### config.mk
export PLATFORM = ihp-sg13g2
export DESIGN_NAME = endecoder_stream_driver_flat
export DESIGN_NICKNAME = d
export VERILOG_FILES = /design/src/rtl/endecoder_pkg.sv /design/src/rtl/endecoder_stream_driver_if.sv /design/src/rtl/endecoder_watchdog.sv /design/src/rtl/endecoder_stream_driver.sv /design/src/flat_wrapper.sv
export SDC_FILE = /design/constraint.sdc
export NUM_CORES = 1
export LEC_CHECK = 0
export CAP_MARGIN = 20
export CORE_MARGIN = 30
export CORE_UTILIZATION = 55
export DETAILED_ROUTE_END_ITERATION = 16
export DONT_BUFFER_PORTS = 1
export PLACE_DENSITY_LB_ADDON = 0.15
export SETUP_SLACK_MARGIN = 0.2
export SYNTH_ARGS = -nofsm -noshare
export SYNTH_HDL_FRONTEND = slang
export SYNTH_SLANG_ARGS = --single-unit
### constraint.sdc
create_clock -name clk_i -period 2.75 [get_ports clk_i]
set_input_delay 0.1375 -clock clk_i [delete_from_list [all_inputs] [get_ports clk_i]]
set_output_delay 0.1375 -clock clk_i [all_outputs]
set_load 0.005 [all_outputs]
### src/rtl/endecoder_pkg.sv
// Shared types and constants for the endecoder stream driver and its environment.
package endecoder_pkg;

    localparam int unsigned NIBBLE_W = 4;
    localparam int unsigned BYTE_W   = 8;

    localparam logic MODE_ENC = 1'b0;
    localparam logic MODE_DEC = 1'b1;

    typedef enum logic [2:0] {
        ST_IDLE,
        ST_START_LO,
        ST_WAIT_LO,
        ST_START_HI,
        ST_WAIT_HI,
        ST_OUT
    } drv_state_e;

endpackage

### src/rtl/endecoder_stream_driver_if.sv
// Byte stream, core handshake and status signals of the endecoder stream driver.
interface endecoder_stream_driver_if;
    import endecoder_pkg::*;

    logic [BYTE_W-1:0]   in_data_i;
    logic                in_valid_i;
    logic                in_ready_o;
    logic [NIBBLE_W-1:0] key_i;
    logic                mode_i;
    logic [NIBBLE_W-1:0] core_code_o;
    logic [NIBBLE_W-1:0] core_key_o;
    logic                core_mode_o;
    logic                core_start_o;
    logic [NIBBLE_W-1:0] core_code_i;
    logic                core_done_i;
    logic [BYTE_W-1:0]   out_data_o;
    logic                out_valid_o;
    logic                out_ready_i;
    logic                err_o;

    // Driver side
    modport slave (
        input  in_data_i, in_valid_i, key_i, mode_i, core_code_i, core_done_i, out_ready_i,
        output in_ready_o, core_code_o, core_key_o, core_mode_o, core_start_o,
        output out_data_o, out_valid_o, err_o
    );

    // Environment side: byte source/sink and the core
    modport master (
        output in_data_i, in_valid_i, key_i, mode_i, core_code_i, core_done_i, out_ready_i,
        input  in_ready_o, core_code_o, core_key_o, core_mode_o, core_start_o,
        input  out_data_o, out_valid_o, err_o
    );

endinterface

### src/rtl/endecoder_watchdog.sv
// Per-nibble watchdog: cleared on each start, counts WAIT cycles without done.
module endecoder_watchdog #(
    parameter int unsigned TIMEOUT_CYCLES = 64,
    parameter int unsigned CNT_W          = 8
) (
    input  logic clk_i,
    input  logic rst_i,
    input  logic clr_i,
    input  logic en_i,
    output logic expired_c
);

    logic [CNT_W-1:0] r_cnt;

    always_ff @(posedge clk_i) begin
        if (rst_i || clr_i) begin
            r_cnt <= '0;
        end else if (en_i) begin
            r_cnt <= r_cnt + CNT_W'(1);
        end
    end

    // Fires in the cycle whose increment lands the count on TIMEOUT_CYCLES-1
    assign expired_c = en_i && (r_cnt == CNT_W'(TIMEOUT_CYCLES - 2));

endmodule

### src/rtl/endecoder_stream_driver.sv
// Splits each input byte into two nibbles, runs each through the core via start/done,
// and reassembles the results into an output byte; a watchdog aborts a stuck core.
module endecoder_stream_driver
    import endecoder_pkg::*;
#(
    parameter int unsigned TIMEOUT_CYCLES = 64,
    parameter int unsigned CNT_W          = 8
) (
    input logic                      clk_i,
    input logic                      rst_i,
    endecoder_stream_driver_if.slave bus
);

    drv_state_e          r_state;
    drv_state_e          w_next_state;
    logic [NIBBLE_W-1:0] r_hi_nib;
    logic [NIBBLE_W-1:0] r_lo_res;
    logic                r_in_ready;
    logic [NIBBLE_W-1:0] r_core_code;
    logic [NIBBLE_W-1:0] r_core_key;
    logic                r_core_mode;
    logic                r_core_start;
    logic [BYTE_W-1:0]   r_out_data;
    logic                r_out_valid;
    logic                r_err;

    logic                w_accept;
    logic                w_cap_lo;
    logic                w_cap_hi;
    logic                w_set_err;
    logic                w_wd_clr;
    logic                w_wd_en;
    logic                w_wd_expired;
    logic [NIBBLE_W-1:0] w_core_code;

    endecoder_watchdog #(
        .TIMEOUT_CYCLES (TIMEOUT_CYCLES),
        .CNT_W          (CNT_W)
    ) u_watchdog (
        .clk_i     (clk_i),
        .rst_i     (rst_i),
        .clr_i     (w_wd_clr),
        .en_i      (w_wd_en),
        .expired_c (w_wd_expired)
    );

    // Next state and datapath controls; done takes priority over watchdog expiry
    always_comb begin
        w_next_state = r_state;
        w_accept     = 1'b0;
        w_cap_lo     = 1'b0;
        w_cap_hi     = 1'b0;
        w_set_err    = 1'b0;
        w_wd_clr     = 1'b0;
        w_wd_en      = 1'b0;
        w_core_code  = r_core_code;
        case (r_state)
            ST_IDLE: begin
                if (bus.in_valid_i) begin
                    w_accept     = 1'b1;
                    w_core_code  = bus.in_data_i[NIBBLE_W-1:0];
                    w_next_state = ST_START_LO;
                end
            end
            ST_START_LO: begin
                w_wd_clr     = 1'b1;
                w_next_state = ST_WAIT_LO;
            end
            ST_WAIT_LO: begin
                w_wd_en = !bus.core_done_i;
                if (bus.core_done_i) begin
                    w_cap_lo     = 1'b1;
                    w_core_code  = r_hi_nib;
                    w_next_state = ST_START_HI;
                end else if (w_wd_expired) begin
                    w_set_err    = 1'b1;
                    w_next_state = ST_IDLE;
                end
            end
            ST_START_HI: begin
                w_wd_clr     = 1'b1;
                w_next_state = ST_WAIT_HI;
            end
            ST_WAIT_HI: begin
                w_wd_en = !bus.core_done_i;
                if (bus.core_done_i) begin
                    w_cap_hi     = 1'b1;
                    w_next_state = ST_OUT;
                end else if (w_wd_expired) begin
                    w_set_err    = 1'b1;
                    w_next_state = ST_IDLE;
                end
            end
            ST_OUT: begin
                if (bus.out_ready_i) begin
                    w_next_state = ST_IDLE;
                end
            end
            default: w_next_state = ST_IDLE;
        endcase
    end

    // State and registered outputs, the latter derived from the upcoming state
    always_ff @(posedge clk_i) begin
        if (rst_i) begin
            r_state      <= ST_IDLE;
            r_hi_nib     <= '0;
            r_lo_res     <= '0;
            r_in_ready   <= 1'b1;
            r_core_code  <= '0;
            r_core_key   <= '0;
            r_core_mode  <= 1'b0;
            r_core_start <= 1'b0;
            r_out_data   <= '0;
            r_out_valid  <= 1'b0;
            r_err        <= 1'b0;
        end else begin
            r_state      <= w_next_state;
            r_in_ready   <= (w_next_state == ST_IDLE);
            r_core_start <= (w_next_state == ST_START_LO) || (w_next_state == ST_START_HI);
            r_out_valid  <= (w_next_state == ST_OUT);
            r_core_code  <= w_core_code;
            r_err        <= r_err | w_set_err;
            if (w_accept) begin
                r_hi_nib    <= bus.in_data_i[BYTE_W-1:NIBBLE_W];
                r_core_key  <= bus.key_i;
                r_core_mode <= bus.mode_i;
            end
            if (w_cap_lo) begin
                r_lo_res <= bus.core_code_i;
            end
            if (w_cap_hi) begin
                r_out_data <= {bus.core_code_i, r_lo_res};
            end
        end
    end

    assign bus.in_ready_o   = r_in_ready;
    assign bus.core_code_o  = r_core_code;
    assign bus.core_key_o   = r_core_key;
    assign bus.core_mode_o  = r_core_mode;
    assign bus.core_start_o = r_core_start;
    assign bus.out_data_o   = r_out_data;
    assign bus.out_valid_o  = r_out_valid;
    assign bus.err_o        = r_err;

endmodule

### src/flat_wrapper.sv
// flat-port wrapper written by rule: the top's interface ports become plain ports
module endecoder_stream_driver_flat import endecoder_pkg::*;
#(
    parameter int unsigned TIMEOUT_CYCLES = 64,
    parameter int unsigned CNT_W          = 8
)
  (clk_i, rst_i, bus_in_data_i, bus_in_valid_i, bus_key_i, bus_mode_i, bus_core_code_i, bus_core_done_i, bus_out_ready_i, bus_in_ready_o, bus_core_code_o, bus_core_key_o, bus_core_mode_o, bus_core_start_o, bus_out_data_o, bus_out_valid_o, bus_err_o);
  endecoder_stream_driver_if bus_i ();
  input logic clk_i;
  input logic rst_i;
  input wire logic [$bits(bus_i.in_data_i)-1:0] bus_in_data_i;
  input wire logic [$bits(bus_i.in_valid_i)-1:0] bus_in_valid_i;
  input wire logic [$bits(bus_i.key_i)-1:0] bus_key_i;
  input wire logic [$bits(bus_i.mode_i)-1:0] bus_mode_i;
  input wire logic [$bits(bus_i.core_code_i)-1:0] bus_core_code_i;
  input wire logic [$bits(bus_i.core_done_i)-1:0] bus_core_done_i;
  input wire logic [$bits(bus_i.out_ready_i)-1:0] bus_out_ready_i;
  output wire logic [$bits(bus_i.in_ready_o)-1:0] bus_in_ready_o;
  output wire logic [$bits(bus_i.core_code_o)-1:0] bus_core_code_o;
  output wire logic [$bits(bus_i.core_key_o)-1:0] bus_core_key_o;
  output wire logic [$bits(bus_i.core_mode_o)-1:0] bus_core_mode_o;
  output wire logic [$bits(bus_i.core_start_o)-1:0] bus_core_start_o;
  output wire logic [$bits(bus_i.out_data_o)-1:0] bus_out_data_o;
  output wire logic [$bits(bus_i.out_valid_o)-1:0] bus_out_valid_o;
  output wire logic [$bits(bus_i.err_o)-1:0] bus_err_o;
  assign bus_i.in_data_i = bus_in_data_i;
  assign bus_i.in_valid_i = bus_in_valid_i;
  assign bus_i.key_i = bus_key_i;
  assign bus_i.mode_i = bus_mode_i;
  assign bus_i.core_code_i = bus_core_code_i;
  assign bus_i.core_done_i = bus_core_done_i;
  assign bus_i.out_ready_i = bus_out_ready_i;
  assign bus_in_ready_o = bus_i.in_ready_o;
  assign bus_core_code_o = bus_i.core_code_o;
  assign bus_core_key_o = bus_i.core_key_o;
  assign bus_core_mode_o = bus_i.core_mode_o;
  assign bus_core_start_o = bus_i.core_start_o;
  assign bus_out_data_o = bus_i.out_data_o;
  assign bus_out_valid_o = bus_i.out_valid_o;
  assign bus_err_o = bus_i.err_o;
  endecoder_stream_driver #(.TIMEOUT_CYCLES(TIMEOUT_CYCLES), .CNT_W(CNT_W)) u_core (.clk_i(clk_i), .rst_i(rst_i), .bus(bus_i));
endmodule
### ihp-sg13g2_excerpts/config.mk
# Some lines of ihp-sg13g2/config.mk
# A value set with ?= is a default, which the design's own settings replace.
export DONT_USE_CELLS += \
sg13g2_lgcp_1 \
sg13g2_sighold \
sg13g2_slgcp_1 \
sg13g2_dfrbp_2
export IO_PLACER_V ?= Metal2
export IO_PLACER_H ?= Metal3
export CORE_MARGIN ?= 17.5
export PLACE_DENSITY ?= 0.65
export MIN_ROUTING_LAYER    ?= Metal2
export MAX_ROUTING_LAYER    ?= Metal5
### ihp-sg13g2_excerpts/tech.lef
# Some lines of ihp-sg13g2/lef/sg13g2_tech.lef
LAYER Metal2
  TYPE ROUTING ;
  DIRECTION VERTICAL ;
  PITCH 0.48 ;
  WIDTH 0.20 ;
END Metal2
LAYER Metal3
  TYPE ROUTING ;
  DIRECTION HORIZONTAL ;
  PITCH 0.42 ;
  WIDTH 0.20 ;
END Metal3
LAYER Metal4
  TYPE ROUTING ;
  DIRECTION VERTICAL ;
  PITCH 0.48 ;
  WIDTH 0.20 ;
END Metal4
LAYER Metal5
  TYPE ROUTING ;
  DIRECTION HORIZONTAL ;
  PITCH 0.42 ;
  WIDTH 0.20 ;
END Metal5
# Some lines of ihp-sg13g2/lef/sg13g2_stdcell.lef
SITE CoreSite
  CLASS CORE ;
  SIZE 0.48 BY 3.78 ;
END CoreSite
### ihp-sg13g2_excerpts/setRC.tcl
# Some lines of ihp-sg13g2/setRC.tcl
# Resistance in kohm and capacitance in pF, per um of wire. Final timing uses extracted values instead.
set_layer_rc -layer Metal2 -resistance 2.53519E-03 -capacitance 1.69121E-04
set_layer_rc -layer Metal3 -resistance 1.54329E-03 -capacitance 1.82832E-04
set_layer_rc -layer Metal4 -resistance 6.31424E-04 -capacitance 1.66454E-04
set_layer_rc -layer Metal5 -resistance 6.84051E-04 -capacitance 8.57431E-05
set_wire_rc -signal -resistance 2.07259E-03 -capacitance 1.73072E-04
set_wire_rc -clock -resistance 2.48603E-03 -capacitance 1.44812E-04
### ihp-sg13g2_excerpts/cells.lib
/* An excerpt, not the whole library; the values are those that the flow read. Cells: for some kinds
   of gate, the type with the most instances after synthesis of the first run. It also covers part
   of the worst setup path after synthesis of the first run. Delay tables are given for some arcs of
   that path. Where several tables fit an arc's edges, the slowest sets its delay; tables that set
   no delay on this path are left out. Other cells, attributes and tables are omitted. */
/* ihp-sg13g2/lib/sg13g2_stdcell_typ_1p20V_25C.lib */
library (sg13g2_stdcell_typ_1p20V_25C) {
  delay_model : table_lookup;
  capacitive_load_unit (1,pf);
  leakage_power_unit : "1pW";
  time_unit : "1ns";
  voltage_unit : "1V";
  nom_temperature : 25;
  nom_voltage : 1.2;
  operating_conditions (sg13g2_stdcell_typ_1p20V_25C) {
    process : 1;
    temperature : 25;
    voltage : 1.2;
  }
  lu_table_template (TIMING_DELAY_7x7ds1) {
    variable_1 : input_net_transition;
    variable_2 : total_output_net_capacitance;
  }
  cell (sg13g2_a21oi_1) {
    area : 9.072;
    cell_leakage_power : 114.477;
    pin (Y) {
      direction : "output";
      function : "!((A1*A2)+B1)";
    }
    pin (A1) {
      direction : "input";
      capacitance : 0.00301392;
    }
    pin (A2) {
      direction : "input";
      capacitance : 0.00304949;
    }
    pin (B1) {
      direction : "input";
      capacitance : 0.00287829;
    }
  }
  cell (sg13g2_dfrbpq_1) {
    area : 48.9888;
    cell_leakage_power : 510.516;
    pin (Q) {
      direction : "output";
      function : "IQ";
      timing () {
        related_pin : "CLK";
        timing_sense : non_unate;
        timing_type : rising_edge;
        cell_rise (TIMING_DELAY_7x7ds1) {
          index_1 ("0.0186, 0.0966, 0.174, 0.3294, 0.6408, 1.263, 2.5074");
          index_2 ("0.001, 0.0234, 0.039, 0.0648, 0.108, 0.18, 0.3");
          values ( \
            "0.156312, 0.221556, 0.264872, 0.336742, 0.456284, 0.655461, 0.98727", \
            "0.193883, 0.259702, 0.303134, 0.374646, 0.494267, 0.693571, 1.02603", \
            "0.219552, 0.28525, 0.328671, 0.400172, 0.519756, 0.718981, 1.05283", \
            "0.258003, 0.323679, 0.367198, 0.438686, 0.558207, 0.75734, 1.0894", \
            "0.313349, 0.378983, 0.422406, 0.494019, 0.613563, 0.812697, 1.14462", \
            "0.389671, 0.455303, 0.498808, 0.570266, 0.689911, 0.889149, 1.22102", \
            "0.492522, 0.55849, 0.601935, 0.673454, 0.793027, 0.992345, 1.32417" \
          );
        }
      }
    }
    pin (CLK) {
      direction : "input";
      capacitance : 0.00276968;
    }
    pin (D) {
      direction : "input";
      capacitance : 0.00141962;
    }
    pin (RESET_B) {
      direction : "input";
      capacitance : 0.00508666;
    }
    ff (IQ,IQN) {
      clear : "RESET_B'";
      clocked_on : "CLK";
      next_state : "D";
    }
  }
  cell (sg13g2_nand2_1) {
    area : 7.2576;
    cell_leakage_power : 81.2456;
    pin (Y) {
      direction : "output";
      function : "!(A*B)";
    }
    pin (A) {
      direction : "input";
      capacitance : 0.00288593;
    }
    pin (B) {
      direction : "input";
      capacitance : 0.00297812;
    }
  }
  cell (sg13g2_nor2_1) {
    area : 7.2576;
    cell_leakage_power : 82.9235;
    pin (Y) {
      direction : "output";
      function : "!(A+B)";
    }
    pin (A) {
      direction : "input";
      capacitance : 0.00304068;
    }
    pin (B) {
      direction : "input";
      capacitance : 0.00291906;
    }
  }
  cell (sg13g2_o21ai_1) {
    area : 9.072;
    cell_leakage_power : 126.64;
    pin (Y) {
      direction : "output";
      function : "!((A1+A2)*B1)";
    }
    pin (A1) {
      direction : "input";
      capacitance : 0.00337155;
    }
    pin (A2) {
      direction : "input";
      capacitance : 0.0033406;
    }
    pin (B1) {
      direction : "input";
      capacitance : 0.00320963;
    }
  }
  cell (sg13g2_or3_1) {
    area : 12.7008;
    pin (X) {
      direction : "output";
      function : "(A+B+C)";
      timing () {
        related_pin : "B";
        timing_sense : positive_unate;
        timing_type : combinational;
        cell_fall (TIMING_DELAY_7x7ds1) {
          index_1 ("0.0186, 0.0966, 0.174, 0.3294, 0.6408, 1.263, 2.5074");
          index_2 ("0.001, 0.0234, 0.039, 0.0648, 0.108, 0.18, 0.3");
          values ( \
            "0.128107, 0.203094, 0.240933, 0.300179, 0.396809, 0.556906, 0.823261", \
            "0.156272, 0.231527, 0.269774, 0.328907, 0.425563, 0.585704, 0.852069", \
            "0.177169, 0.254006, 0.292505, 0.351961, 0.448708, 0.608977, 0.87564", \
            "0.209146, 0.28931, 0.328312, 0.388304, 0.485781, 0.645965, 0.91237", \
            "0.253286, 0.340232, 0.380473, 0.440705, 0.538595, 0.699444, 0.966367", \
            "0.31122, 0.411361, 0.453286, 0.516435, 0.613602, 0.774322, 1.04102", \
            "0.38955, 0.50993, 0.557556, 0.623937, 0.725409, 0.886033, 1.15326" \
          );
        }
      }
    }
    pin (A) {
      direction : "input";
      capacitance : 0.00259423;
    }
    pin (B) {
      direction : "input";
      capacitance : 0.00252763;
    }
    pin (C) {
      direction : "input";
      capacitance : 0.00240308;
    }
  }
  cell (sg13g2_xor2_1) {
    area : 14.5152;
    pin (X) {
      direction : "output";
      function : "(A^B)";
      timing () {
        related_pin : "A";
        timing_sense : positive_unate;
        timing_type : combinational;
        when : "!B";
        cell_rise (TIMING_DELAY_7x7ds1) {
          index_1 ("0.0186, 0.0966, 0.174, 0.3294, 0.6408, 1.263, 2.5074");
          index_2 ("0.001, 0.0234, 0.039, 0.0648, 0.108, 0.18, 0.3");
          values ( \
            "0.0718354, 0.20564, 0.296091, 0.445045, 0.694123, 1.10901, 1.8009", \
            "0.108702, 0.241829, 0.332504, 0.481608, 0.731002, 1.14627, 1.83807", \
            "0.133612, 0.266107, 0.356604, 0.505868, 0.755481, 1.17018, 1.86198", \
            "0.170334, 0.302101, 0.392365, 0.541445, 0.790967, 1.2063, 1.8977", \
            "0.222817, 0.356297, 0.446345, 0.594935, 0.844276, 1.25952, 1.95092", \
            "0.293503, 0.432867, 0.521934, 0.669898, 0.91868, 1.33356, 2.0253", \
            "0.387629, 0.541088, 0.629822, 0.776436, 1.02483, 1.43892, 2.13028" \
          );
        }
      }
    }
    pin (A) {
      direction : "input";
      capacitance : 0.00574527;
    }
    pin (B) {
      direction : "input";
      capacitance : 0.00513561;
    }
  }
}
After elaboration in Yosys (flattened, before gate mapping) --
Index checks and enable logic that the tools add are counted.
Storage, ports and cells: bits in registers 40, bits of input ports 22, logic and storage cells 54, output and inout bits 21
Operators by class: reduce and logical (&&, ||, !) cells 10, eq/ne operators 11, muxes and demuxes 19, add/sub/neg operators 1, bitwise operators 1
Operator list (count):
- 3-bit one-hot mux with 6 select lines | 1
- 3-bit 2-to-1 mux | 5
- 1-bit 2-to-1 mux | 10
- 3-bit by 2-bit == test with 1-bit output (second input constant) | 3
- 3-bit == test (second input constant) | 3
- 8-bit by 1-bit adder with 8-bit output (second input constant) | 1
- 8-bit by 6-bit == test with 1-bit output (second input constant) | 1
- 4-bit 2-to-1 mux | 2
- 4-bit one-hot mux with 2 select lines | 1
- 3-bit by 1-bit == test with 1-bit output (second input constant) | 2
- 3-bit zero test | 2
- 2-bit inequality test (second input constant) | 2
- 2-bit OR reduction | 2
- 3-bit AND reduction | 1
- 1-bit logical OR | 2
- 2-bit nonzero test | 1
- 1-bit logical AND | 1
- 1-bit zero test | 1
- 1-bit OR | 1

Logic depth before layout (Yosys ltp) --
Gate-level depths: netlist of the first run.
depth after elaboration 9, depth in mapped cells 6, mapped depth without buffers 4

Hierarchy --
From an unflattened synthesis of the first run, not the netlist that was laid out.
Second synthesis, totals: cells, all modules 212, area total of the unflattened synthesis 3570.7 sq um
Modules (own cells, without submodules):
- endecoder_stream_driver | sequential area each 1567.6 sq um, cells an instance 168, area an instance 2825.0 sq um, times used 1
- endecoder_watchdog | sequential area each 391.9 sq um, cells an instance 44, area an instance 745.7 sq um, times used 1

Least setup slack after synthesis of the first run --
Ideal clock, no wire load.
kind register to register, start point register u_core.r_state[1], end point register u_core.u_watchdog.r_cnt[3], setup slack 1.721 ns, cell stages (with the launch flop) 6, path buffers 1, setup time 0.125 ns, data arrival time 0.904 ns, data required time 2.625 ns, period minus slack after synthesis 1.029 ns, path through dfrbpq_1 -> buf_8 -> xor2_1 -> nand3_1 -> or3_1 -> a21oi_1
Between the ends: longest elaborated chain between the ends 4, elaborated cells between the ends (all ways) 9, those cells by class eq/ne (4); mux (2); reduce/logical (3)
Ends and longest elaborated chain:
- from (decl) | RTL line endecoder_stream_driver.sv:14 | drv_state_e r_state;
- from (signal assigned) | RTL line endecoder_stream_driver.sv:118 | r_state <= w_next_state;
- 3-bit by 1-bit == test with 1-bit output or 3-bit by 2-bit == test with 1-bit output (tied branches) | RTL line endecoder_stream_driver.sv:57 | case (r_state)
- 2-bit OR reduction (no source line)
- 1-bit 2-to-1 mux | RTL line endecoder_stream_driver.sv:57
- 1-bit logical OR | RTL line endecoder_watchdog.sv:16 | if (rst_i || clr_i) begin
- to (signal assigned) | RTL line endecoder_watchdog.sv:19 | r_cnt <= r_cnt + CNT_W'(1);
- to (decl) | RTL line endecoder_watchdog.sv:13 | logic [CNT_W-1:0] r_cnt;
Parallel ways exist; a longest one is shown, timed or not. A chain may end at the register's enable or synchronous reset.

Worst setup path after layout of the first run --
start point register u_core.r_state[0], end point register u_core.r_lo_res[2]
Between the ends: longest elaborated chain between the ends 2
Ends and longest elaborated chain:
- 3-bit by 2-bit == test with 1-bit output | RTL line endecoder_stream_driver.sv:57
- 1-bit 2-to-1 mux | RTL line endecoder_stream_driver.sv:57
- to (signal assigned) | RTL line endecoder_stream_driver.sv:130 | r_lo_res <= bus.core_code_i;
- to (decl) | RTL line endecoder_stream_driver.sv:17 | logic [NIBBLE_W-1:0] r_lo_res;
Every way passes these cells.

The excerpt's cells in the synthesized netlist of the first run --
Cells by type:
- dfrbpq_1 | count 40, total area 1959.6 sq um
- nand2_1 | count 39, total area 283.0 sq um
- a21oi_1 | count 26, total area 235.9 sq um
- nor2_1 | count 14, total area 101.6 sq um
- o21ai_1 | count 8, total area 72.6 sq um
- xor2_1 | count 6, total area 87.1 sq um
- or3_1 | count 3, total area 38.1 sq um
- types not in the excerpt (18) | count 68, total area 682.2 sq um
- total | count 204, total area 3460.0 sq um

Worst setup path after synthesis of the first run, arc by arc --
Ideal clock, no wire load.
Launch: kind register to register, launch clock arrival 0.0000 ns
Arc by arc:
- dfrbpq_1 | pins CLK->Q, transitions rise->rise, input slew 0.0000 ns, load capacitance 0.0087 pF, cell delay 0.1698 ns
- buf_8 | pins A->X, transitions rise->rise, input slew 0.0467 ns, load capacitance 0.0274 pF, cell delay 0.0799 ns
- xor2_1 | pins A->X, transitions rise->rise, input slew 0.0284 ns, load capacitance 0.0206 pF, cell delay 0.1935 ns
- nand3_1 | pins B->Y, transitions rise->fall, input slew 0.1963 ns, load capacitance 0.0166 pF, cell delay 0.2130 ns
- or3_1 | pins B->X, transitions fall->fall, input slew 0.1733 ns, load capacitance 0.0030 pF, cell delay 0.1838 ns
- a21oi_1 | pins A2->Y, transitions fall->rise, input slew 0.0363 ns, load capacitance 0.0014 pF, cell delay 0.0638 ns
At the end point: data arrival time 0.9037 ns, data required time 2.6246 ns, setup slack 1.7209 ns

==> key figures, run 1 <==
Layout
  • Synth-to-Final Area Change: 13.0%
  • N_diodes: 0
  • Nets: 280
  • Fraction of layout cells with a size suffix above 1: around 3.5%
  • FILL cells: 296
  • Post-Layout Cell Count: between 200 and 300

Worst hold path
  • Hold Startpoint: bus_in_data_i[4]
  • Tightest Hold Check Type: in2reg

Setup path
  • Worst EP required: approximately 2.9 ns
  • Critical path class: reg2reg
  • Worst path cell trace: buf_1 -> nor2_1 -> nand3_1 -> mux2_1 -> nor2b_1
  • Crit end category: flop
  • CP startpoint: u_core.r_state[0]
  • Critical path's largest stage delay: 0.31 ns
  • Reg-to-Reg Start: u_core.r_state[0]
  • Crit-path slowest cell: nand3_1
  • Arrival time worst endpoint: 1.35 ns
  • Maximum fanout along the worst path: 8
  • Worst setup SP type: flop

GRT
  • Largest net degree at the start of global routing: 29
  • Vias in the first global route: roughly 1400
  • First-pass GRT wire length: 9180 um
  • Total track usage: roughly 4.4%
  • Initial antenna violation count: 0
  • GRT Residual Overflow: 0

Timing
  • Final Hold Vio Count: 0
  • FMAX: roughly 800 MHz
  • Slew headroom: 86.8%
  • Post-layout min period: 1.25 ns
  • Slew Viols, Final: 0
  • Max-fanout violation count: 0
  • RSZ-0062 raised after global routing: false
  • Setup TNS: 0 ns
  • Final setup viols: 0
  • Max Clock Skew: between 0.003 and 0.004 ns
  • Slew @ Worst Pin: 0.331 ns
  • Period utilization: 45.6%

Clock network
  • Clk pin slew, worst setup/hold paths: 0.04 ns
  • TritonCTS clock tree: built
  • H-tree level count: 3
  • CTS root buf: buf_4
  • CTS max path bufs: 2
  • Hold buffers post-CTS: 2
  • Post-CTS Setup Bufs: 0
  • Cts repair resizes: 0
  • Clock Sinks: 40
  • Latest clock arrival within the worst-skew pair: 0.22 ns
  • CTS Buf Count: 9

Routing
  • DR WL/cell: 24.0 um
  • Metal2 Routed Length: 3070 um
  • Via/cell ratio: approximately 5.5
  • Routed wl Metal3: about 3000 um
  • WL final: 6140 um
  • Routed Antenna Nets: 0
  • Iteration count of the initial detailed-routing pass: 4
  • DRT iter0 DRCs: ~100
  • DR vias: 1412
  • Metal4 WL: 137 um
  • DR DRC count: 0

Floorplanning
  • Core Box Area: around 6000 sq um
  • Die height: 139 um
  • Tapcells: 0
  • Die W: 139 um
  • Row Count: 20
  • Die area: between 15000 and 20000 sq um
  • Initial Utilization: 58.1%
  • Boundary Pins: between 40 and 50

Yosys
  • Synth top area share: 56.6%
  • Most instantiated cells after synthesis: 40 x dfrbpq_1, 39 x nand2_1, 26 x a21oi_1, 14 x nor2_1, 12 x nor2b_1
  • Synthesized area per cell: around 17 sq um
  • Top FF cell, synth: dfrbpq_1
  • Top cells by area, synth: dfrbpq_1 57%, nand2_1 8.2%, a21oi_1 6.8%, nor2b_1 3.1%, nor2_1 2.9%
  • YS warnings: 1
  • Post-synthesis instance total: 204
  • Yosys top cell by area: dfrbpq_1
  • Yosys reg bits: 40
  • Post-synth cell types: 25
  • Seq/Total Area, Yosys: 56.6%
  • Post-Synthesis Cell Area: approximately 3500 sq um
  • Most frequent cell after synthesis: dfrbpq_1

Place
  • Gp weighted congestion: 0.516
  • Dpl cells: 240
  • # port buffers: 0
  • DP HPWL: around 4700 um

Power and ir drop
  • Switch Pwr: roughly 0.00018 W
  • Tot Pwr: 0.00115 W
  • Clock share of power: between 20% and 30%
  • VDD IR-drop max: around 5.7 mV
  • Logic pwr share: 6.9%
  • Sw Share: 15.7%
  • P_leak: 144 nW
  • Total internal power: 0.000969 W
  • Sequential share of power: 72.2%
  • Power per cell area: between 200 and 300 nW/um^2

Run
  • Total of max-cap violations: 0

Status
  • Status: finished clean
## power groups by stage
stage | clock network [W] | registers, W | logic [W]
6_report | 0.000241 | 0.000830 | 0.0000789
5_1_grt | 0.000270 | 0.000832 | 0.0000885
4_1_cts | 0.000253 | 0.000831 | 0.0000758
3_5_place_dp | 0 | 0.000841 | 0.0000698
3_3_place_gp | 0 | 0.000840 | 0.0000693
2_1_floorplan | 0 | 0.000834 | 0.0000658
## flip-flops by register name, indices dropped and copies added (netlist names)
signal / cells
u_core.bus.in_ready_o: 1
u_core.bus.core_code_o: 4
u_core.r_lo_res: 4
u_core.bus.core_mode_o: 1
u_core.bus.err_o: 1
u_core.r_state: 3
u_core.bus.out_data_o: 8
u_core.r_hi_nib: 4
u_core.bus.core_key_o: 4
u_core.bus.core_start_o: 1
u_core.u_watchdog.r_cnt: 8
u_core.bus.out_valid_o: 1
## cell families (layout without fill, tap and decap cells)
family	count (synthesis)	after routing	synth area share, %
AO/OA/AOI/OAI	37	37	10.0
AND/OR/NAND/NOR	100	100	24.6
flip-flops	40	40	56.6
other	1	40	0.210
multiplexers	5	5	2.62
XOR/XNOR	6	6	2.52
buffers and inverters	15	28	3.41
## metal layers
| layer | part of all wire [%] | GRT usage (%) |
|---|---|---|
| Metal2 | 50 | 10.5 |
| Metal3 | 48 | 7.32 |
| Metal5 | 0 | 0 |
| Metal4 | 2.2 | 0 |
## critical path, delay by kind of cell, from the launching register on
family                 cells  cell delay [ns]
AND/OR/NAND/NOR            3             0.60
multiplexers               1             0.20
flip-flops                 1             0.19
buffers and inverters      1             0.14
## path summary, 6_finish.rpt
kind / slack, ns / endpoint / depth (start not counted)
setup / recovery: 1.50 / u_core.r_lo_res[2] / 5
hold / removal: 0.02 / u_core.r_hi_nib[0] / 2
setup reg to reg: 1.50 / u_core.r_lo_res[2] / 5
hold reg to reg: 0.30 / u_core.bus.out_data_o[1] / 2
## area by class of cell
cell class | instances | area, sq um | area share [%]
inverters | 6 | 32.7 | 0.835
repair buffers | 13 | 122 | 3.11
tie cells | 40 | 290 | 7.42
clock buffers | 9 | 131 | 3.34
multi-input cells | 148 | 1380 | 35.2
flip-flops and latches | 40 | 1960 | 50.1
## stage by stage
stage	setup slack, ns	utilization, %	cell area, sq um	hold WS [ns]
final	1.50	65.7	3910	0.0227
after global routing	1.39	65.7	3910	0.00309
after detailed placement	1.53	62.2	3700	0.220
after global placement	1.56	62.2	3700	0.218
after floorplan	1.72	-	3740	0.201
after CTS	1.48	64.9	3860	0.00663
## cells in the final DEF, fill, tap and decap left out, types with 6 or more instances in the layout
master,n
a21oi_1,26
buf_1,10
buf_4,9
dfrbpq_1,40
inv_1,6
nand2_1,39
nor2_1,14
nor2b_1,12
nor3_1,9
o21ai_1,8
tiehi,40
xor2_1,6
(Power assumes the default switching activity.)
==> run 2, diff against run 1 <==
==> constraint.sdc (replaced) <==
create_clock -name clk_i -period 1.2 [get_ports clk_i]
set_input_delay 0.06 -clock clk_i [delete_from_list [all_inputs] [get_ports clk_i]]
set_output_delay 0.06 -clock clk_i [all_outputs]
set_load 0.005 [all_outputs]
==> run 2 against run 1 <==
Against the previous run: the run now ends with hold timing unresolved; clock power up 130%; count of clock-buffer cells in the layout unchanged; first-iteration DRC count down 31%; die area unchanged; sequential power up 130%; worst hold slack worse by 0.13 ns; utilization up 1.9 points; combinational power up 140%; register-to-register slack worse by 1.3 ns; critical path depth up 2; global-route usage up 0.15 points; setup slack worse by 1.3 ns; largest cell class unchanged.
==> key figures, run 2 (same netlist as run 1, synthesis figures left out) <==
Place
  • # port buffers: 0
  • Pre-CTS setup slack: 0.0639 ns
  • Gp weighted congestion: 0.513
  • DP HPWL: between 4000 and 5000 um

Timing
  • FMAX: 952 MHz
  • Final setup viols: 0
  • Slew Viols, Final: 0
  • RSZ-0062 raised after global routing: true
  • Slew @ Worst Pin: roughly 0.16 ns
  • Slew headroom: 93.5%
  • Setup TNS: 0 ns
  • Worst hold slack: -0.110 ns
  • Final Hold Vio Count: 30
  • Max Clock Skew: 0.00358 ns
  • Post-layout min period: 1.05 ns
  • PnR worst setup slack: 0.149 ns
  • Period utilization: 87.5%
  • Max-fanout violation count: 0

Floorplanning
  • Row Count: 20
  • Core Box Area: 5950 sq um
  • Die area: 19400 sq um
  • Die W: between 100 and 150 um
  • Initial Utilization: 58.1%
  • Die height: 139 um
  • Tapcells: 0
  • Boundary Pins: 43

Layout
  • N_diodes: 0
  • Nets: 290
  • Core Util, Final: 67.6%
  • Highest-count cells in the layout ignoring fill and taps: 40 x tiehi, 38 x nand2_1, 37 x dfrbpq_1
  • Most common cell after layout, fill and taps aside: tiehi
  • Synth-to-Final Area Change: 16.3%
  • Fraction of layout cells with a size suffix above 1: around a tenth

Routing
  • Metal4 WL: 47 um
  • DR vias: 1439
  • DRT iter0 DRCs: 68
  • Metal2 Routed Length: 3530 um
  • Routed wl Metal3: 2810 um
  • DR DRC count: 0
  • DR WL/cell: 24.0 um
  • Iteration count of the initial detailed-routing pass: 4
  • Via/cell ratio: 5.41
  • Routed Antenna Nets: 0
  • WL final: between 6000 and 7000 um

Clock network
  • Clock Sinks: 40
  • TritonCTS clock tree: built
  • Hold buffers post-CTS: 1
  • Latest clock arrival within the worst-skew pair: roughly 0.22 ns
  • CTS max path bufs: 2
  • H-tree level count: 3
  • CTS root buf: buf_4
  • Clk pin slew, worst setup/hold paths: 0.04 ns
  • CTS Buf Count: 9

GRT
  • First-pass GRT wire length: ~9400 um
  • Total track usage: roughly 4.5%
  • GRT Residual Overflow: 0
  • Largest net degree at the start of global routing: 33
  • Initial antenna violation count: 0
  • Vias in the first global route: roughly 1500

Run
  • Total of max-cap violations: 0

Power and ir drop
  • VDD IR-drop max: about 9.4 mV
  • P_leak: approximately 140 nW
  • Tot Pwr: 0.00266 W
  • Power per cell area: 660 nW/um^2

Setup path
  • Worst EP required: 1.31 ns
  • Critical path class: reg2reg
  • Crit end category: flop
  • Maximum fanout along the worst path: 6
  • Worst setup SP type: flop
  • FF-to-FF setup slack: approximately 0.15 ns
  • Arrival time worst endpoint: about 1.2 ns

Status
  • Failing checks: hold timing
  • Status: finished, violations left

Worst hold path
  • Tightest Hold Check Type: in2reg
run 2: stage by stage:
stage / cells / hold slack (ns) / instance area [sq um]
final: 266 / -0.110 / 4020
after floorplan: 243 / 0.123 / 3740
after global placement: 243 / 0.141 / 3720
after global routing: 266 / -0.121 / 4020
after detailed placement: 243 / 0.141 / 3720
after CTS: 258 / -0.0973 / 3940
run 2: area by class of cell:
cell class / count / area [sq um]
sequential: 40 / 1970
tie: 40 / 290
fill: 298 / 1930
timing repair buffer: 23 / 205
multi-input combinational: 148 / 1400
clock buffer: 9 / 131
inverter: 6 / 32.7
run 2: final timing paths:
path                      startpoint                          to  cells past startpoint
hold reg to reg   u_core.r_hi_nib[1]          u_core.r_hi_nib[1]                      2
setup / recovery   u_core.r_state[1]  u_core.u_watchdog.r_cnt[4]                      7
hold / removal                 rst_i          u_core.r_hi_nib[1]                      1
setup reg to reg   u_core.r_state[1]  u_core.u_watchdog.r_cnt[4]                      7
run 2: critical path: stages (launching register included):
cell	delay, ns
dfrbpq_2	0.22
xor2_1	0.12
buf_2	0.12
nand4_1	0.14
buf_2	0.12
buf_1	0.07
xor2_1	0.09
nor2_1	0.05
run 2: layer usage:
| metal | global-route usage (%) | part of all wire, % |
|---|---|---|
| Metal5 | 0 | 0 |
| Metal3 | 7.37 | 44 |
| Metal2 | 11.1 | 55 |
| Metal4 | 0 | 0.74 |
run 2: power by group:
| part | switching [W] | internal [W] |
|---|---|---|
| sequential | 0.0000306 | 0.00188 |
| clock | 0.000287 | 0.000275 |
| combinational | 0.000105 | 0.0000832 |
run 2: what timing repair did:
action / in CTS / in global routing
hold endpoints to repair: 31 / 30
setup buffers: 5 / 8
resized for setup: 4 / 8
pin swaps: 5 / 6
endpoints found under the setup margin: 19 / 23
==> run 3, diff against run 2 <==
--- a/config.mk
+++ b/config.mk
@@ -5,11 +5,11 @@
 export SDC_FILE = /design/constraint.sdc
 export NUM_CORES = 1
 export LEC_CHECK = 0
+export BUFFER_PORTS_ARGS = -buffer_cell sg13g2_buf_2
 export CAP_MARGIN = 20
 export CORE_MARGIN = 30
-export CORE_UTILIZATION = 55
+export CORE_UTILIZATION = 54
 export DETAILED_ROUTE_END_ITERATION = 16
-export DONT_BUFFER_PORTS = 1
 export PLACE_DENSITY_LB_ADDON = 0.15
 export SETUP_SLACK_MARGIN = 0.2
 export SYNTH_ARGS = -nofsm -noshare
==> run 3 against run 2 <==
Against the previous run: the flow now finishes without violations; clock skew grew 0.0028 ns; sequential power is essentially flat; register-to-register slack gained 0.05 ns; final area grew 13%; count of clock-buffer cells in the layout is the same; combinational power grew 39%; highest routed layer unchanged; cell count grew 19%; largest cell class unchanged; setup slack gained 0.048 ns; largest power group unchanged; sequential share of layout area shrank 5.5 points; fmax grew 4.8%; die area grew 1.1%.
==> key figures, run 3 (same netlist as run 1, synthesis figures left out) <==
Setup path
  • Worst setup SP type: flop
  • Maximum fanout along the worst path: 6
  • Arrival time worst endpoint: 1.10 ns
  • Crit end category: flop
  • Worst EP required: ~1.3 ns
  • Critical path class: reg2reg

Place
  • # port buffers: 42
  • Gp weighted congestion: approximately 0.51
  • DP Area: 4140 sq um
  • DP HPWL: slightly below 5000 um
  • Dpl cells: 290

Floorplanning
  • Die W: 140 um
  • Tapcells: 0
  • Boundary Pins: 43
  • Core Box Area: roughly 6300 sq um
  • Row Count: 21
  • Initial Utilization: 54.7%
  • Die height: approximately 140 um
  • Die area: a little under 20000 sq um

Routing
  • Routed Antenna Nets: 0
  • DRT iter0 DRCs: 118
  • Iteration count of the initial detailed-routing pass: 4
  • Via/cell ratio: 4.98
  • DR DRC count: 0
  • DR WL/cell: 20.4 um
  • DR vias: 1578
  • WL final: 6460 um

Clock network
  • CTS Buf Count: 9
  • TritonCTS clock tree: built
  • Clock Sinks: 40
  • Latest clock arrival within the worst-skew pair: 0.22 ns
  • CTS max path bufs: 2
  • CTS root buf: buf_4
  • H-tree level count: 3
  • Clk pin slew, worst setup/hold paths: ~0.040 ns

Status
  • Status: finished clean

GRT
  • GRT Residual Overflow: 0
  • First-pass GRT wire length: just over 10000 um
  • Largest net degree at the start of global routing: 9
  • Initial antenna violation count: 0
  • Total track usage: roughly 4.7%
  • Vias in the first global route: 1643

Timing
  • Slew Viols, Final: 0
  • Setup TNS: 0 ns
  • FMAX: 997 MHz
  • Final Hold Vio Count: 0
  • Max-fanout violation count: 0
  • Post-layout min period: 1.00 ns
  • Period utilization: 83.6%
  • Slew headroom: just over 90%
  • Slew @ Worst Pin: between 0.15 and 0.2 ns
  • Final setup viols: 0
  • RSZ-0062 raised after global routing: true
  • Max Clock Skew: 0.00640 ns

Worst hold path
  • Tightest Hold Check Type: in2reg

Layout
  • Post-Layout Cell Count: 317
  • Nets: 341
  • Fraction of layout cells with a size suffix above 1: 20.2%
  • Synth-to-Final Area Change: 31.2%
  • FILL cells: 311
  • Final Cell Area: 4540 sq um
  • Most common cell after layout, fill and taps aside: buf_2
  • Highest-count cells in the layout ignoring fill and taps: 46 x buf_2, 40 x tiehi, 39 x nand2_1
  • N_diodes: 0

Power and ir drop
  • P_leak: ~130 nW
  • Power per cell area: 599 nW/um^2
  • VDD IR-drop max: 5.08 mV

Run
  • Total of max-cap violations: 0
==> run 3: worst paths after layout <==
kind                            startpoint  slack, ns  cells past startpoint                    endpoint
setup / recovery         u_core.r_state[2]       0.20                      5  u_core.u_watchdog.r_cnt[5]
hold / removal          bus_core_code_i[2]       0.02                      3    u_core.bus.out_data_o[6]
setup reg to reg         u_core.r_state[2]       0.20                      5  u_core.u_watchdog.r_cnt[5]
hold reg to reg   u_core.bus.core_key_o[0]       0.30                      2    u_core.bus.core_key_o[0]
==> run 3: cell type report <==
type / count / area, sq um / share of cell area, %
repair buffers: 74 / 733 / 16.1
inverters: 6 / 32.7 / 0.719
flip-flops and latches: 40 / 1970 / 43.3
tie cells: 40 / 290 / 6.39
multi-input cells: 148 / 1390 / 30.6
clock buffers: 9 / 131 / 2.88
==> run 3: power by group <==
group	switching [W]	internal (W)
registers	0.0000230	0.00188
clock network	0.000284	0.000275
logic	0.000133	0.000128
total	0.000440	0.00228
==> run 3: per-stage QoR <==
| step | util (%) | hold slack, ns | setup slack [ns] | total power [W] |
|---|---|---|---|---|
| after CTS | 70.3 | 0.000429 | 0.202 | 0.00273 |
| after global placement | 65.5 | 0.231 | 0.130 | 0.00214 |
| after floorplan | - | 0.123 | 0.179 | 0.00206 |
| after global routing | 71.8 | 0.00182 | 0.138 | 0.00283 |
| after detailed placement | 65.5 | 0.234 | 0.0950 | 0.00215 |
| final | 71.8 | 0.0202 | 0.197 | 0.00272 |
==> run 3: timing repair <==
action / in CTS / in global routing
resized for setup: 5 / 5
setup endpoints to repair: 33 / 35
hold buffers: 6 / 4
setup buffers: 7 / 1
pin swaps: 4 / 6
endpoints found under the hold margin: 6 / 4
==> run 3: layer usage <==
metal / vias up / track usage, % / routed length, um
Metal5: - / 0 / 0
Metal4: 0 / 0 / 220
Metal3: 28 / 7.08 / 2790
Metal2: 646 / 12.2 / 3450
Metal1: 904 / - / -
==> run 3: critical path: stages, from the launching register on <==
cell	delay [ns]
dfrbpq_2	0.22
xor2_1	0.21
buf_1	0.13
nand4_1	0.13
xor2_1	0.13
nor2_1	0.07
